<file path="src/rtl/serial_adder.sv">
// Purpose : bit-serial adder, LSB first, one full-adder slice plus a registered carry.
// Latency : result valid WIDTH edges after the accepting edge; one operation in flight.
// Backpressure: IN_READY only in IDLE; result held in DONE until OUT_READY.
//
// Ports:
//   CLK, RST_N          clock, asynchronous active-low reset
//   IN_VALID/IN_READY   operand handshake for A, B, C_I
//   OUT_VALID/OUT_READY result handshake for S, C_O (and OVF)
//   S, C_O              registered sum modulo 2^WIDTH and carry-out of the MSB
//   OVF                 registered signed overflow, only when SERIAL_ADDER_OVF_EN is defined
module serial_adder #(
   parameter int WIDTH = 8
) (
   input  logic             CLK,
   input  logic             RST_N,
   input  logic             IN_VALID,
   output logic             IN_READY,
   input  logic [WIDTH-1:0] A,
   input  logic [WIDTH-1:0] B,
   input  logic             C_I,
   output logic             OUT_VALID,
   input  logic             OUT_READY,
   output logic [WIDTH-1:0] S,
   output logic             C_O
`ifdef SERIAL_ADDER_OVF_EN
   ,
   output logic             OVF
`endif
);

   localparam int CW = $clog2(WIDTH);
   localparam logic [CW-1:0] LAST_BIT = CW'(WIDTH - 1);

   typedef enum logic [1:0] {
      IDLE = 2'd0,
      RUN  = 2'd1,
      DONE = 2'd2
   } state_t;

   state_t           state;
   state_t           state_nxt;

   logic [WIDTH-1:0] a_sh;
   logic [WIDTH-1:0] b_sh;
   logic [WIDTH-1:0] res_sh;
   logic             carry;
   logic [CW-1:0]    cnt;

   logic             sum_bit;
   logic             carry_out;
   logic             last_bit;

   // One-bit full-adder slice on the current LSBs and the carry flop.
   assign sum_bit   = a_sh[0] ^ b_sh[0] ^ carry;
   assign carry_out = (a_sh[0] & b_sh[0]) | (carry & (a_sh[0] ^ b_sh[0]));
   assign last_bit  = (cnt == LAST_BIT);

   // State register
   always_ff @(posedge CLK or negedge RST_N) begin
      if (!RST_N) begin
         state <= IDLE;
      end else begin
         state <= state_nxt;
      end
   end

   // Next state and handshake outputs
   always_comb begin
      state_nxt = state;
      IN_READY  = 1'b0;
      OUT_VALID = 1'b0;
      case (state)
         IDLE: begin
            IN_READY = 1'b1;
            if (IN_VALID) begin
               state_nxt = RUN;
            end
         end
         RUN: begin
            if (last_bit) begin
               state_nxt = DONE;
            end
         end
         DONE: begin
            OUT_VALID = 1'b1;
            if (OUT_READY) begin
               state_nxt = IDLE;
            end
         end
         default: begin
            state_nxt = IDLE;
         end
      endcase
   end

   // Datapath: operand shifters, carry, bit counter and result registers
   always_ff @(posedge CLK or negedge RST_N) begin
      if (!RST_N) begin
         a_sh   <= '0;
         b_sh   <= '0;
         res_sh <= '0;
         carry  <= 1'b0;
         cnt    <= '0;
         S      <= '0;
         C_O    <= 1'b0;
`ifdef SERIAL_ADDER_OVF_EN
         OVF    <= 1'b0;
`endif
      end else begin
         case (state)
            IDLE: begin
               if (IN_VALID) begin
                  a_sh  <= A;
                  b_sh  <= B;
                  carry <= C_I;
                  cnt   <= '0;
               end
            end
            RUN: begin
               a_sh   <= a_sh >> 1;
               b_sh   <= b_sh >> 1;
               carry  <= carry_out;
               // Sum bits enter at the MSB so bit 0 lands at position 0 after WIDTH shifts.
               res_sh <= {sum_bit, res_sh[WIDTH-1:1]};
               if (last_bit) begin
                  S   <= {sum_bit, res_sh[WIDTH-1:1]};
                  C_O <= carry_out;
`ifdef SERIAL_ADDER_OVF_EN
                  // carry flop holds the carry into the MSB on this cycle
                  OVF <= carry ^ carry_out;
`endif
               end else begin
                  cnt <= cnt + 1'b1;
               end
            end
            default: begin
            end
         endcase
      end
   end

endmodule

</file>
<file path="config.mk">
export PLATFORM = asap7
export DESIGN_NAME = serial_adder
export DESIGN_NICKNAME = d
export VERILOG_FILES = /design/src/rtl/serial_adder.sv
export SDC_FILE = /design/constraint.sdc
export NUM_CORES = 1
export LEC_CHECK = 0
export BUFFER_PORTS_ARGS = -buffer_cell BUFx3_ASAP7_75t_R
export CORE_MARGIN = 1
export CORE_UTILIZATION = 51
export CORNER = TC
export CTS_CLUSTER_DIAMETER = 8
export DETAILED_ROUTE_END_ITERATION = 7
export PLACE_DENSITY = 0.87
export SETUP_SLACK_MARGIN = 40.0
export SLEW_MARGIN = 5
export SYNTH_ARGS = -nofsm -noshare
export SYNTH_HDL_FRONTEND = slang
export SYNTH_SLANG_ARGS = --single-unit
export TNS_END_PERCENT = 20
</file>
<file path="constraint.sdc">
# times in ps, capacitances in fF
create_clock -name CLK -period 210 [get_ports CLK]
set_clock_uncertainty 5 [all_clocks]
set_input_delay 10.5 -clock CLK [delete_from_list [all_inputs] [get_ports CLK]]
set_output_delay 10.5 -clock CLK [all_outputs]
set_load 5 [all_outputs]
</file>
<file path="asap7_excerpts/config.mk">
# Some lines of asap7/config.mk
# The design's config.mk overrides what is set with ?=.
export DONT_USE_CELLS          = *x1p*_ASAP7* *xp*_ASAP7*
export DONT_USE_CELLS          += SDF* ICG*
export MIN_ROUTING_LAYER       ?= M2
export MIN_CLK_ROUTING_LAYER   ?= M4
export MAX_ROUTING_LAYER       ?= M7
</file>
<file path="asap7_excerpts/tech.lef">
# Some lines of asap7/lef/asap7_tech_1x_201209.lef
LAYER M2
  TYPE ROUTING ;
  DIRECTION HORIZONTAL ;
  WIDTH 0.018 ;
  PITCH 0.045 0.036 ;
END M2
LAYER M3
  TYPE ROUTING ;
  DIRECTION VERTICAL ;
  PITCH 0.036 ;
  WIDTH 0.018 ;
END M3
LAYER M4
  TYPE ROUTING ;
  DIRECTION HORIZONTAL ;
  PITCH 0.048 ;
  WIDTH 0.024 ;
END M4
LAYER M5
  TYPE ROUTING ;
  DIRECTION VERTICAL ;
  PITCH 0.048 ;
  WIDTH 0.024 ;
END M5
LAYER M6
  TYPE ROUTING ;
  DIRECTION HORIZONTAL ;
  PITCH 0.064 ;
  WIDTH 0.032 ;
END M6
LAYER M7
  TYPE ROUTING ;
  DIRECTION VERTICAL ;
  PITCH 0.064 ;
  WIDTH 0.032 ;
  TYPE ROUTING ;
  DIRECTION VERTICAL ;
END M7
# Some lines of asap7/lef/asap7sc7p5t_28_R_1x_220121a.lef
SITE asap7sc7p5t
  CLASS CORE ;
  SIZE 0.054 BY 0.270 ;
END asap7sc7p5t
</file>
<file path="asap7_excerpts/setRC.tcl">
# Some lines of asap7/setRC.tcl
# Resistance in kohm and capacitance in fF, per um of wire. Final timing uses extracted values instead.
set_layer_rc -layer M2 -resistance 4.62311E-02 -capacitance 1.84542E-01
set_layer_rc -layer M3 -resistance 3.63251E-02 -capacitance 1.53955E-01
set_layer_rc -layer M4 -resistance 2.03083E-02 -capacitance 1.89434E-01
set_layer_rc -layer M5 -resistance 1.93005E-02 -capacitance 1.71593E-01
set_layer_rc -layer M6 -resistance 1.18619E-02 -capacitance 1.76146E-01
set_layer_rc -layer M7 -resistance 1.25311E-02 -capacitance 1.47030E-01
set_wire_rc -signal -resistance 3.23151E-02 -capacitance 1.73323E-01
set_wire_rc -clock -resistance 5.13971E-02 -capacitance 1.44549E-01
</file>
<file path="asap7_excerpts/cells.lib">
/* An excerpt, not the whole library; the values are those that the flow read. Cells: for some kinds
   of gate, the type with the most instances after synthesis (run 1). It also covers part of the
   worst setup path after layout (run 1). Some of that path's arcs have their delay table, in full.
   All files have the units and conditions of the first. Other cells, attributes and tables are
   omitted. */
/* asap7/lib/NLDM/asap7sc7p5t_AO_RVT_TT_nldm_211120.lib.gz */
library (asap7sc7p5t_AO_RVT_TT_nldm_211120) {
  delay_model : table_lookup;
  capacitive_load_unit (1,ff);
  leakage_power_unit : "1pW";
  time_unit : "1ps";
  voltage_unit : "1V";
  nom_temperature : 25;
  nom_voltage : 0.7;
  operating_conditions (PVT_0P7V_25C) {
    process : 1;
    temperature : 25;
    voltage : 0.7;
  }
  cell (AOI21x1_ASAP7_75t_R) {
    area : 0.11664;
    leakage_power () {
      value : 126.959;
    }
    pin (Y) {
      direction : output;
      function : "(!A1 * !B) + (!A2 * !B)";
    }
    pin (A1) {
      direction : input;
      capacitance : 1.11252;
      rise_capacitance : 1.09883;
      fall_capacitance : 1.11252;
    }
    pin (A2) {
      direction : input;
      capacitance : 0.963289;
      rise_capacitance : 0.963289;
      fall_capacitance : 0.962465;
    }
    pin (B) {
      direction : input;
      capacitance : 1.13437;
      rise_capacitance : 1.13437;
      fall_capacitance : 1.1324;
    }
  }
}
/* asap7/lib/NLDM/asap7sc7p5t_INVBUF_RVT_TT_nldm_220122.lib.gz */
library (asap7sc7p5t_INVBUF_RVT_TT_nldm_211120) {
  lu_table_template (delay_template_7x7_x1) {
    variable_1 : input_net_transition;
    variable_2 : total_output_net_capacitance;
  }
  cell (BUFx3_ASAP7_75t_R) {
    area : 0.08748;
    pin (Y) {
      direction : output;
      function : "A";
      timing () {
        related_pin : "A";
        timing_sense : positive_unate;
        timing_type : combinational;
        cell_fall (delay_template_7x7_x1) {
          index_1 ("5, 10, 20, 40, 80, 160, 320");
          index_2 ("1.44, 2.88, 5.76, 11.52, 23.04, 46.08, 92.16");
          values ( \
            "16.6395, 18.8667, 22.6254, 29.2754, 41.9648, 67.0208, 116.975", \
            "18.3329, 20.5664, 24.3236, 30.9962, 43.6936, 68.7655, 118.733", \
            "22.0225, 24.2364, 27.9728, 34.4761, 47.1618, 72.2073, 122.171", \
            "28.2286, 30.5576, 34.4179, 41.1153, 53.6814, 78.6843, 128.637", \
            "36.802, 39.3076, 43.3931, 50.3196, 63.009, 88.0221, 137.98", \
            "48.5232, 51.374, 55.7983, 62.9923, 75.8811, 100.929, 150.946", \
            "64.3952, 67.6884, 72.6856, 80.5673, 93.6845, 118.575, 168.232" \
          );
        }
      }
    }
    pin (A) {
      direction : input;
      capacitance : 0.62959;
      rise_capacitance : 0.62959;
      fall_capacitance : 0.629566;
    }
  }
  cell (INVx1_ASAP7_75t_R) {
    area : 0.04374;
    leakage_power () {
      value : 51.1588;
    }
    pin (Y) {
      direction : output;
      function : "!A";
    }
    pin (A) {
      direction : input;
      capacitance : 0.619928;
      rise_capacitance : 0.619928;
      fall_capacitance : 0.619647;
    }
  }
}
/* asap7/lib/NLDM/asap7sc7p5t_SEQ_RVT_TT_nldm_220123.lib */
library (asap7sc7p5t_SEQ_RVT_TT_nldm_220123) {
  lu_table_template (delay_template_7x7) {
    variable_1 : input_net_transition;
    variable_2 : total_output_net_capacitance;
  }
  cell (DFFASRHQNx1_ASAP7_75t_R) {
    area : 0.37908;
    leakage_power () {
      value : 288.555;
    }
    pin (QN) {
      direction : output;
      function : "IQN";
      timing () {
        related_pin : "CLK";
        timing_sense : non_unate;
        timing_type : rising_edge;
        cell_fall (delay_template_7x7) {
          index_1 ("5, 10, 20, 40, 80, 160, 320");
          index_2 ("0.72, 1.44, 2.88, 5.76, 11.52, 23.04, 46.08");
          values ( \
            "52.3163, 58.133, 67.2161, 80.6453, 102.26, 141.037, 216.121", \
            "54.0278, 59.8579, 68.9454, 82.3745, 103.994, 142.767, 217.848", \
            "57.3852, 63.2169, 72.3062, 85.7377, 107.359, 146.133, 221.215", \
            "63.0432, 68.8819, 77.9739, 91.4094, 113.046, 151.79, 226.828", \
            "71.2421, 77.1001, 86.1947, 99.6339, 121.274, 160.028, 235.072", \
            "82.509, 88.3227, 97.4044, 110.844, 132.466, 171.227, 246.26", \
            "97.6352, 103.419, 112.47, 125.896, 147.549, 186.348, 261.403" \
          );
        }
      }
    }
    pin (CLK) {
      direction : input;
      capacitance : 0.462899;
      rise_capacitance : 0.462899;
      fall_capacitance : 0.461096;
    }
    pin (D) {
      direction : input;
      capacitance : 0.561679;
      rise_capacitance : 0.561679;
      fall_capacitance : 0.558755;
    }
    pin (RESETN) {
      direction : input;
      capacitance : 0.73979;
      rise_capacitance : 0.73979;
      fall_capacitance : 0.737324;
    }
    pin (SETN) {
      direction : input;
      capacitance : 1.07945;
      rise_capacitance : 1.07724;
      fall_capacitance : 1.07945;
    }
    ff (IQN,IQNN) {
      clear : "!SETN";
      clocked_on : "CLK";
      next_state : "!D";
      preset : "!RESETN";
    }
  }
}
/* asap7/lib/NLDM/asap7sc7p5t_SIMPLE_RVT_TT_nldm_211120.lib.gz */
library (asap7sc7p5t_SIMPLE_RVT_TT_nldm_211120) {
  lu_table_template (delay_template_7x7_x1) {
    variable_1 : input_net_transition;
    variable_2 : total_output_net_capacitance;
  }
  cell (AND2x2_ASAP7_75t_R) {
    area : 0.08748;
    pin (Y) {
      direction : output;
      function : "(A * B)";
      timing () {
        related_pin : "A";
        timing_sense : positive_unate;
        timing_type : combinational;
        cell_fall (delay_template_7x7_x1) {
          index_1 ("5, 10, 20, 40, 80, 160, 320");
          index_2 ("1.44, 2.88, 5.76, 11.52, 23.04, 46.08, 92.16");
          values ( \
            "19.9919, 23.1239, 28.4419, 38.1415, 57.0317, 94.551, 169.473", \
            "21.725, 24.9537, 30.1952, 40.002, 58.8645, 96.4032, 171.287", \
            "25.4196, 28.5315, 33.8085, 43.554, 62.4467, 99.9708, 174.893", \
            "32.0602, 35.2617, 40.5906, 50.3558, 69.2527, 106.786, 181.715", \
            "42.0096, 45.4473, 51.0381, 60.9304, 79.8153, 117.313, 192.227", \
            "56.0245, 59.8294, 65.762, 75.786, 94.7709, 132.358, 207.182", \
            "75.3548, 79.7091, 86.2756, 96.7841, 115.751, 153.2, 228.1" \
          );
        }
      }
    }
    pin (A) {
      direction : input;
      capacitance : 0.483326;
      rise_capacitance : 0.483326;
      fall_capacitance : 0.470103;
    }
    pin (B) {
      direction : input;
      capacitance : 0.526322;
      rise_capacitance : 0.526025;
      fall_capacitance : 0.526322;
    }
  }
}
</file>
# Word level (Yosys, flattened, before mapping)

Index checks and enable logic that the tools add are counted.

Flip-flop bits (word level): 39
Input bits: 21

Reduce and logical (&&, ||, !) cells: 6
Bitwise gates (word level): 5
Equal/unequal tests: 7
Muxes and demuxes: 15
Add/subtract/negate cells: 1

Operators by type and width:

| operator                                                              | number |
|---|---|
| 8-bit case mux with 2 select lines                                    | 2 |
| 8-bit two-way mux                                                     | 2 |
| 2-bit != test, second input constant                                  | 4 |
| 2-bit two-way mux                                                     | 3 |
| 3-bit two-way mux                                                     | 2 |
| 2-bit case mux with 3 select lines                                    | 1 |
| 3-bit case mux with 2 select lines                                    | 1 |
| 3-bit AND reduction                                                   | 2 |
| 2-bit AND reduction                                                   | 2 |
| 3-bit by 1-bit adder with 3-bit output, second input constant         | 1 |
| 3-bit equality test, second input constant                            | 1 |
| 1-bit two-way mux                                                     | 3 |
| 1-bit AND                                                             | 2 |
| 2-bit by 1-bit equality test with 1-bit output, second input constant | 1 |
| 2-bit equality test, second input constant                            | 1 |
| 2-bit zero test                                                       | 1 |
| 1-bit case mux with 2 select lines                                    | 1 |
| 2-bit nonzero test                                                    | 1 |
| 1-bit XOR                                                             | 2 |
| 1-bit bitwise OR                                                      | 1 |

# Longest topological paths before layout

Gate-level depths: netlist (run 1).

Depth after elaboration: 4
Mapped depth: 6
Gate-level depth less buffers: 5

# Worst setup path before layout (run 1)

No wires, ideal clock.

Kind: reg2reg
Start: register state[0]
End: register a_sh[0]
Setup time: 25.8 ps
Slack: -15.5 ps
Arrival: 194.7 ps
Cell stages (with the launch flop): 7
Clock period less this slack: 225.5 ps
Required time: 179.2 ps
Cells stage by stage: DFFASRHQNx1 > INVx4 > BUFx12f > AND2x4 > BUFx12f > OA211x2 > AOI21x1

Word-level cells in the longest chain between the ends: 3

RTL lines:

| item                                                                              | RTL line | text |
|---|---|---|
| from (decl)                                                                       | 40       | `state_t state;` |
| from (signal assigned)                                                            | 63       | `state <= state_nxt;` |
| 2-bit by 1-bit equality test with 1-bit output or 2-bit zero test (tied branches) | 110      | `case (state)` |
| 2-bit nonzero test (no source line) or 2-bit != test (tied branches)              | -        |  |
| 2-bit AND reduction (no source line)                                              | -        |  |
| to (signal assigned)                                                              | 120      | `a_sh <= a_sh >> 1;` |
| to (decl)                                                                         | 43       | `logic [WIDTH-1:0] a_sh;` |

Several ways; a longest one is shown, not always the timed one.
A chain may end at the register's enable or synchronous reset.

# Worst setup path after layout (run 1)

Start: register state[0]
End: output OUT_VALID

Word-level cells in the longest chain between the ends: 2

RTL lines:

| item                | RTL line | text |
|---|---|---|
| 2-bit equality test | 72       | `case (state)` |
| 1-bit two-way mux   | 72       |  |
| to (decl)           | 21       | `output logic OUT_VALID,` |

No other way between the ends.

# Use of the excerpt's cells after synthesis (run 1)

Cells by type:

| cell type        | number | total area (µm²) |
|---|---|---|
| DFFASRHQNx1      | 38     | 14.405 |
| INVx1            | 32     | 1.400 |
| AOI21x1          | 24     | 2.799 |
| AND2x2           | 4      | 0.350 |
| BUFx3            | 2      | 0.175 |
| other types (21) | 87     | 9.054 |
| all cells        | 187    | 28.183 |

# Cell delays on the worst setup path of the routed design (run 1)

With extracted wires. A load is pins plus wire; the timer also models wire resistance, so a delay can differ from the table's value at that load.

Kind: reg2out
Clock arrival at the launching flip-flop: 53.2 ps

Arcs:

| cell type   | arc     | edge in and out | input wire delay (ps) | slew at the input (ps) | fanout | output load (fF) | arc delay (ps) |
|---|---|---|---|---|---|---|---|
| DFFASRHQNx1 | CLK->QN | rise->fall      | 0.0                   | 36.5                   | 2      | 2.08             | 71.8 |
| BUFx6f      | A->Y    | fall->fall      | 0.2                   | 33.1                   | 22     | 16.54            | 33.2 |
| AND2x2      | A->Y    | fall->fall      | 2.6                   | 27.1                   | 2      | 1.63             | 28.1 |
| BUFx3       | A->Y    | fall->fall      | 0.1                   | 10.9                   | 1      | 5.23             | 23.7 |

Arrival: 213.5 ps
Required time: 194.5 ps
Slack: -19.0 ps

==> reports/results.ini, run 1 <==
[timing]
fmax_mhz=4370
setup_viol=35
period_minus_slack_ps=229
relSlewSlack_pct=47.7
grt_setup_unrepaired=true
fin_hold_ws_ps=-0.0443
hold_viol=1
post-route-period-util_pct=109
finalWorstSetupSlack_ps=-19.0
slew_viol_final=0
tightest_slew_ps=167

[logic_synthesis]
synth_seq_cells=38
synthAdderAreaFrac_pct=0.724
async_flop_share_pct=100
syn_avg_cell_area_um2=0.151
synth_comb_area_leader=compound AO/OA/AOI/OAI gates
netlist_instances=187
synth-simple-area-share_pct=13.8
seq_area_frac_synth_pct=51.1
synthXorXnorAreaFrac_pct=0
ys_types=26
synth-compound-area-share_pct=23.8
syn_area_um2=28.2
yosysWarningCount=1
synthFlopType=DFFASRHQNx1

[final_layout]
antennaDiodeCount=0
nFillCells=229
final_cell_mix=BUFx3, DFFASRHQNx1, TIEHIx1
final_area_um2=39.1
area_growth_pct=38.7
fin_nets=327
drive_gt1_share_pct=43.5
final_common_cell=BUFx3

[clock_tree]
clk_pin_slew_ps=37
numCtsBuffers=5
clockRootBuffer=BUFx2
tritoncts=done
ctsHtreeMaxLevel=2
cts_sinks=38
insertion_delay_ps=54
cts_buffer_depth=2

[placed_design]
place_area_um2=34.8
numPortBuffers=31
dp_hpwl_um=349
finalWeightedCongestion=0.537
place_ws_ps=-12.3

[status]
violations=negative hold slack, negative setup slack
status=finished, violations left

[power]
p_leak_nw=29.1
p_per_area_nw_per_um2=37400
vdd.ir_drop.worst_uv=8970

[floorplanning]
die_h_um=9.43
die_area_um2=89.0
die_w_um=9.43
ios=32
coreArea_um2=53.9
rows=27
start_util_pct=52.3

[flow_run]
maxCapViolations=0

[routing]
drt.antenna.violating_nets=0
drt-initial-drc-count=77
drt-wirelength-per-cell_um=1.64
wl_m3_um=318
drcViolationCount=0
drt-total-wl_um=589
wl_m4_um=58
m2_length_um=195
viasPerCell=6.26
first_pass_iters=2
vias=2255

[worst_setup_path]
critPathKind=register to output port
startpoint_type=register
worst-path-max-fanout=22
arrival_ps=213
required_ps=195
cp-end-kind=output port

[grt]
grt_pass1_vias=2066
grt_use_total_pct=8.48
grt.overflow.total=0
grt_pass1_wl_um=963
grt_max_degree=39

[worst_hold_path]
min_path_type=input pin to register

cell families after synthesis:
group | after synthesis
AOI/OAI and AO/OA | 59
buffers and inverters | 46
DFF | 38
adders and majority gates | 1
other | 1
and+or+nand+nor | 42
worst paths after layout:
| kind | slack [ps] | to | cells past startpoint | startpoint |
|---|---|---|---|---|
| worst max register to register | -18 | S[1] | 7 | state[0] |
| worst max-delay path | -19 | OUT_VALID | 3 | state[0] |
| worst min-delay path | -0.04 | a_sh[2] | 5 | A[2] |
| min in group asynchronous | 3 | S[2] | 3 | RST_N |
| max in group asynchronous | 156 | res_sh[7] | 3 | RST_N |
| worst min register to register | 50 | a_sh[4] | 1 | a_sh[4] |
state kept, by name, indices dropped and copies added, names as in the netlist:
| register | count |
|---|---|
| C_O | 1 |
| S | 8 |
| a_sh | 8 |
| b_sh | 8 |
| carry | 1 |
| cnt | 3 |
| res_sh | 7 |
| state | 2 |
final cells by class:
class	instances	area, um2	share of cell area, %
sequential	38	14.4	36.8
timing repair buffer	84	7.81	20.0
timing repair inverter	1	0.0583	0.149
tap	54	1.57	4.03
tie	38	1.66	4.25
inverter	34	1.59	4.06
multi-input combinational	103	11.2	28.6
clock buffer	8	0.816	2.09
cells in the mapped netlist (2+ instances only):
cell | number | area, um2
AND2x2 | 4 | 0.350
AND3x1 | 8 | 0.700
AO21x1 | 2 | 0.175
AO22x1 | 4 | 0.525
AOI21x1 | 24 | 2.80
BUFx12f | 2 | 0.525
BUFx2 | 6 | 0.437
BUFx3 | 2 | 0.175
DFFASRHQNx1 | 38 | 14.4
INVx1 | 32 | 1.40
NAND2x1 | 10 | 0.875
OA211x2 | 15 | 1.75
OA21x2 | 11 | 1.12
OAI21x1 | 2 | 0.233
OR3x1 | 16 | 1.40
worst max-delay path: stages (launching register included):
cell,delay (ps)
DFFASRHQNx1,72
BUFx6f,33
AND2x2,28
BUFx3,24
per-stage QoR:
step	utilization (%)	hold WS, ps	TNS, ps	std cells	total power [mW]
finish	72.5	-0.0443	-452	360	1.46
CTS	71.8	0.0509	-373	359	1.42
global route	72.5	0.271	-599	360	1.50
global placement	64.4	25.9	-144	316	1.21
floorplan	-	-15.7	-323	224	1.07
detailed placement	64.4	25.3	-181	316	1.22
metal layers:
metal	vias to the layer above	global-route usage, %	part of all wire, %
M7	-	0	0
M6	0	0	0
M5	0	2.13	2.9
M4	25	2.36	9.8
M3	172	18.1	54
M2	1242	18.5	33
M1	816	-	-
report_power, final:
part           switching, mW  total [mW]  internal, mW
Combinational          0.427       0.877         0.450
Sequential            0.0747       0.448         0.373
Clock                 0.0713       0.136        0.0646
timing repair:
item,CTS,global route
gates cloned,5,0
setup buffers,6,1
hold buffers,24,0
endpoints found under the hold margin,57,0
resized for setup,14,6
pin swaps,11,16
endpoints found under the setup margin,49,49
(Power assumes the default switching activity.)
==> run 2, diff against run 1 <==
--- a/config.mk
+++ b/config.mk
@@ -5,7 +5,7 @@
 export SDC_FILE = /design/constraint.sdc
 export NUM_CORES = 1
 export LEC_CHECK = 0
-export BUFFER_PORTS_ARGS = -buffer_cell BUFx3_ASAP7_75t_R
+export BUFFER_PORTS_ARGS = -buffer_cell BUFx2_ASAP7_75t_R
 export CORE_MARGIN = 1
 export CORE_UTILIZATION = 51
 export CORNER = TC
==> run 2 against run 1 <==
  * The run ends with negative setup slack unresolved
  * Combinational power fell by 0.7%
  * Register-to-register slack got worse by 9 ps
  * Highest routed layer unchanged
  * Power barely moved
  * Non-clock buffer count rose by 1
  * Critical path type is now register to register
==> reports/results.ini, run 2 (synthesized netlist as in run 1, its figures left out) <==
[routing]
drcViolationCount=0  ; unchanged
drt-wirelength-per-cell_um=1.71  ; +4.8%
viasPerCell=6.14  ; -2.0%
vias=2216  ; -1.7%
drt-total-wl_um=619  ; +5.1%
first_pass_iters=3  ; +1
drt.antenna.violating_nets=0  ; unchanged
drt-initial-drc-count=56  ; -27%

[floorplanning]
start_util_pct=52.3  ; unchanged
die_h_um=9.43  ; unchanged
die_area_um2=89.0  ; unchanged
ios=32  ; unchanged
die_w_um=9.43  ; unchanged
rows=27  ; unchanged
coreArea_um2=53.9  ; unchanged

[worst_setup_path]
worst-path-max-fanout=8  ; -64%
arrival_ps=268  ; +55 ps
required_ps=241  ; +46 ps
cp-end-kind=register
startpoint_type=register
critPathKind=register to register

[clock_tree]
cts_sinks=38  ; unchanged
numCtsBuffers=5  ; unchanged
clk_pin_slew_ps=37  ; about the same
ctsHtreeMaxLevel=2  ; unchanged
cts_buffer_depth=2  ; unchanged
tritoncts=done
clockRootBuffer=BUFx2
insertion_delay_ps=55  ; about the same

[power]
clockPowerShare_pct=9.6  ; +0.3 points
p_leak_nw=29.2  ; +0.20%
power_switching_share_pct=39.4  ; +0.13 points
p_comb_share_pct=59.6  ; -0.4 points
switching_power_mw=0.575  ; +0.26%
p_per_area_nw_per_um2=37400  ; +0.13%
pwr-share-seq_pct=30.7  ; about the same
p_int_mw=0.886  ; -0.26%
vdd.ir_drop.worst_uv=9510  ; +6.0%

[final_layout]
drive_gt1_share_pct=43.0  ; -0.47 points
area_growth_pct=38.5
fin_util_pct=72.4  ; -0.14 points
fin_nets=328  ; +0.31%
final_common_cell=BUFx2
final_area_um2=39.0  ; -0.19%
reg_top3=S x8, a_sh x8, b_sh x8
antennaDiodeCount=0  ; unchanged
final_cell_mix=BUFx2, DFFASRHQNx1, TIEHIx1

[flow_run]
maxCapViolations=0  ; unchanged

[grt]
grt_pass1_wl_mm=1.01  ; +4.7%
grt_use_total_pct=9.14  ; +0.66 points
grt.overflow.total=0  ; unchanged
grt_pass1_vias=2060  ; -0.29%
grt_max_degree=39  ; unchanged

[placed_design]
place_area_um2=34.4  ; -1.0%
numPortBuffers=31  ; unchanged
finalWeightedCongestion=0.536  ; -0.26%
dp_hpwl_um=353  ; +1.1%

[status]
violations=negative setup slack
status=finished, violations left

[timing]
setup_viol=39  ; +11%
tightest_slew_ps=173  ; +5.62 ps
slew_viol_final=0  ; unchanged
hold_viol=0  ; -1
fin_hold_ws_ps=0.669  ; +0.713 ps
period_minus_slack_ps=238  ; +8.72 ps
fmax_mhz=4210  ; -3.7%
finalWorstSetupSlack_ps=-27.7  ; -8.72 ps
grt_setup_unrepaired=true
post-route-period-util_pct=113  ; +4.2 points
relSlewSlack_pct=46.0  ; -1.8 points

[worst_hold_path]
min_path_type=input pin to register

run 2: area by class of cell:
| class | instances | area [um2] |
|---|---|---|
| fill | 244 | 14.9 |
| sequential | 38 | 14.4 |
| multi-input combinational | 103 | 11.0 |
| timing repair buffer | 85 | 7.86 |
| tie | 38 | 1.66 |
| inverter | 34 | 1.57 |
| tap | 54 | 1.57 |
| clock buffer | 7 | 0.773 |
| timing repair inverter | 1 | 0.0875 |
| clock inverter | 1 | 0.0729 |
run 2: timing repair:
action	CTS	global route
endpoints found under the hold margin	57	4
setup endpoints to repair	49	49
cloned	3	0
hold buffers	23	4
setup buffers	4	2
pin swaps	6	6
gates resized for setup	30	3
run 2: metrics by stage:
step	cells	worst slack (ps)	TNS [ps]	total power [mW]
after floorplan	224	-15.5	-323	1.07
after global placement	317	-10.3	-137	1.20
after detailed placement	317	-11.4	-170	1.21
after CTS	355	-26.5	-631	1.43
after global routing	361	-33.2	-956	1.50
final	361	-27.7	-740	1.46
run 2: final timing paths:
check / startpoint / endpoint / slack [ps] / depth (start not counted)
max: state[1] / b_sh[1] / -28 / 5
min: A[3] / a_sh[3] / 0.7 / 5
max reg2reg: state[1] / b_sh[1] / -28 / 5
min reg2reg: a_sh[5] / a_sh[5] / 51 / 1
max in group asynchronous: RST_N / b_sh[7] / 154 / 3
min in group asynchronous: RST_N / S[2] / 2 / 3
run 2: per-layer routing:
| layer | routed length, um | part of all wire [%] | GRT usage, % |
|---|---|---|---|
| M7 | 0 | 0 | 0 |
| M6 | 0 | 0 | 0 |
| M5 | 30 | 4.8 | 3.96 |
| M4 | 70 | 11 | 2.45 |
| M3 | 322 | 52 | 18.8 |
| M2 | 196 | 32 | 19.4 |
run 2: power by group through the flow:
stage	clock network [mW]	logic [mW]	registers, mW
2_1_floorplan	0	0.620	0.455
3_3_place_gp	0	0.745	0.452
3_5_place_dp	0	0.757	0.455
4_1_cts	0.139	0.844	0.448
5_1_grt	0.147	0.901	0.454
6_report	0.141	0.871	0.449
run 2: worst max-delay path, stage by stage (launching register included):
cell and delay [ps]:
DFFASRHQNx1 81, BUFx6f 29, BUFx6f 19, OA21x2 26, OA211x2 42, AOI21x1 14
==> run 3, diff against run 2 <==
--- a/config.mk
+++ b/config.mk
@@ -13,6 +13,7 @@
 export DETAILED_ROUTE_END_ITERATION = 7
 export PLACE_DENSITY = 0.87
 export SETUP_SLACK_MARGIN = 40.0
+export SKIP_CTS_REPAIR_TIMING = 1
 export SLEW_MARGIN = 5
 export SYNTH_ARGS = -nofsm -noshare
 export SYNTH_HDL_FRONTEND = slang
==> run 3 against run 2 <==
  * The run still ends with negative setup slack unresolved
  * Cell count unchanged
  * Via count is 1.8% lower
  * Critical endpoint unchanged
  * Sequential cell count unchanged
==> reports/results.ini, run 3 (synthesized netlist as in run 1, its figures left out) <==
[placed_design]
finalWeightedCongestion=0.536  ; unchanged
numPortBuffers=31  ; unchanged
dp_cells=317  ; unchanged
dp_hpwl_um=353  ; unchanged
place_ws_ps=-11.4  ; unchanged

[power]
p_leak_nw=27.7  ; -5.0%
p_per_area_nw_per_um2=36900  ; -1.3%
vdd.ir_drop.worst_uv=8980  ; -5.6%

[routing]
drt-wirelength-per-cell_um=1.56  ; -9.0%
drt-initial-drc-count=39  ; -30%
drcViolationCount=0  ; unchanged
route.top_layer_used=M5
first_pass_iters=3  ; unchanged
drt.antenna.violating_nets=0  ; unchanged
wl_m4_um=60  ; -14%
viasPerCell=6.03  ; -1.8%
wl_m3_um=293  ; -9.0%
vias=2176  ; -1.8%
drt-total-wl_um=563  ; -9.0%
m2_length_um=186  ; -5.1%

[clock_tree]
ctsHtreeMaxLevel=2  ; unchanged
cts_sinks=38  ; unchanged
insertion_delay_ps=54  ; about the same
cts_buffer_depth=2  ; unchanged
numCtsBuffers=5  ; unchanged
clk_pin_slew_ps=37  ; about the same
clockRootBuffer=BUFx2
tritoncts=done

[status]
violations=negative setup slack
status=finished, violations left

[worst_setup_path]
arrival_ps=272  ; +3 ps
worst-path-max-fanout=8  ; unchanged
required_ps=238  ; -3 ps
cp-end-kind=register
critPathKind=register to register
startpoint_type=register

[grt]
grt_max_degree=39  ; unchanged
grt_use_total_pct=7.26  ; -1.9 points
grt.overflow.total=0  ; unchanged
grt_pass1_vias=1877  ; -8.9%
grt_pass1_wl_um=823  ; -18%

[final_layout]
final_cell_count_no_fill=361  ; unchanged
multiInputGateArea_um2=10.9  ; -0.66%
drive_gt1_share_pct=43.0  ; unchanged
fin_nets=328  ; unchanged
area_growth_pct=36.8
seqCellArea_um2=14.4  ; unchanged
reg_top3=S x8, a_sh x8, b_sh x8
final_cell_mix=BUFx2, DFFASRHQNx1, TIEHIx1
final_common_cell=BUFx2
nFillCells=251  ; +2.9%
antennaDiodeCount=0  ; unchanged

[floorplanning]
die_h_um=9.43  ; unchanged
die_area_um2=89.0  ; unchanged
die_w_um=9.43  ; unchanged
coreArea_um2=53.9  ; unchanged
ios=32  ; unchanged
start_util_pct=52.3  ; unchanged
rows=27  ; unchanged

[timing]
finalWorstSetupSlack_ps=-33.6  ; -5.93 ps
hold_viol=0  ; unchanged
fmax_mhz=4110  ; -2.4%
setup_viol=36  ; -7.7%
period_minus_slack_ps=244  ; +5.93 ps
relSlewSlack_pct=52.9  ; +6.9 points
slew_viol_final=0  ; unchanged
grt_setup_unrepaired=true
post-route-period-util_pct=116  ; +2.8 points
tightest_slew_ps=151  ; -22.2 ps

[worst_hold_path]
min_path_type=input pin to register

[flow_run]
maxCapViolations=0  ; unchanged

## run 3: final timing paths
path,end,cells past startpoint,slack [ps],startpoint
worst max-delay path,b_sh[1],5,-34,state[1]
worst min-delay path,a_sh[1],5,2,A[1]
worst max register to register,b_sh[1],5,-34,state[1]
worst min register to register,a_sh[5],1,51,a_sh[5]
max in group asynchronous,S[7],5,128,RST_N
min in group asynchronous,b_sh[6],5,3,RST_N
## run 3: cell type report
class	count	share of cell area [%]
flip-flops and latches	38	37.4
multi-input cells	103	28.4
repair buffers	85	19.3
tie cells	38	4.31
inverters	34	4.16
well taps	54	4.08
clock buffers	7	2.00
repair inverters	1	0.227
clock inverters	1	0.189
## run 3: power by group
group	switching (mW)	leakage [nW]	total, mW	internal [mW]
Sequential	0.0761	6.96	0.449	0.373
Clock	0.0726	1.03	0.139	0.0660
Combinational	0.411	19.7	0.836	0.425
Total	0.559	27.7	1.42	0.865
## run 3: per-stage QoR
stage | util, % | power, mW | cell area, um2 | setup TNS, ps | hold WS [ps]
floorplan | - | 1.07 | 29.8 | -323 | -15.7
global placement | 63.8 | 1.20 | 34.4 | -137 | 38.2
detailed placement | 63.8 | 1.21 | 34.4 | -170 | 38.0
CTS | 65.3 | 1.35 | 35.2 | -364 | -27.5
global route | 71.5 | 1.47 | 38.6 | -841 | 1.11
finish | 71.5 | 1.42 | 38.6 | -703 | 1.61
## run 3: routing by layer
metal,vias up,track usage (%)
M5,0,4.01
M2,1158,15.5
M1,818,-
M4,26,1.67
M6,0,0
M3,174,14.4
M7,-,0
## run 3: worst max-delay path, stage by stage (launching register included)
cell and delay, ps:
DFFASRHQNx1 85, BUFx6f 31, BUFx6f 19, OA21x2 25, OA211x2 43, AOI21x1 14
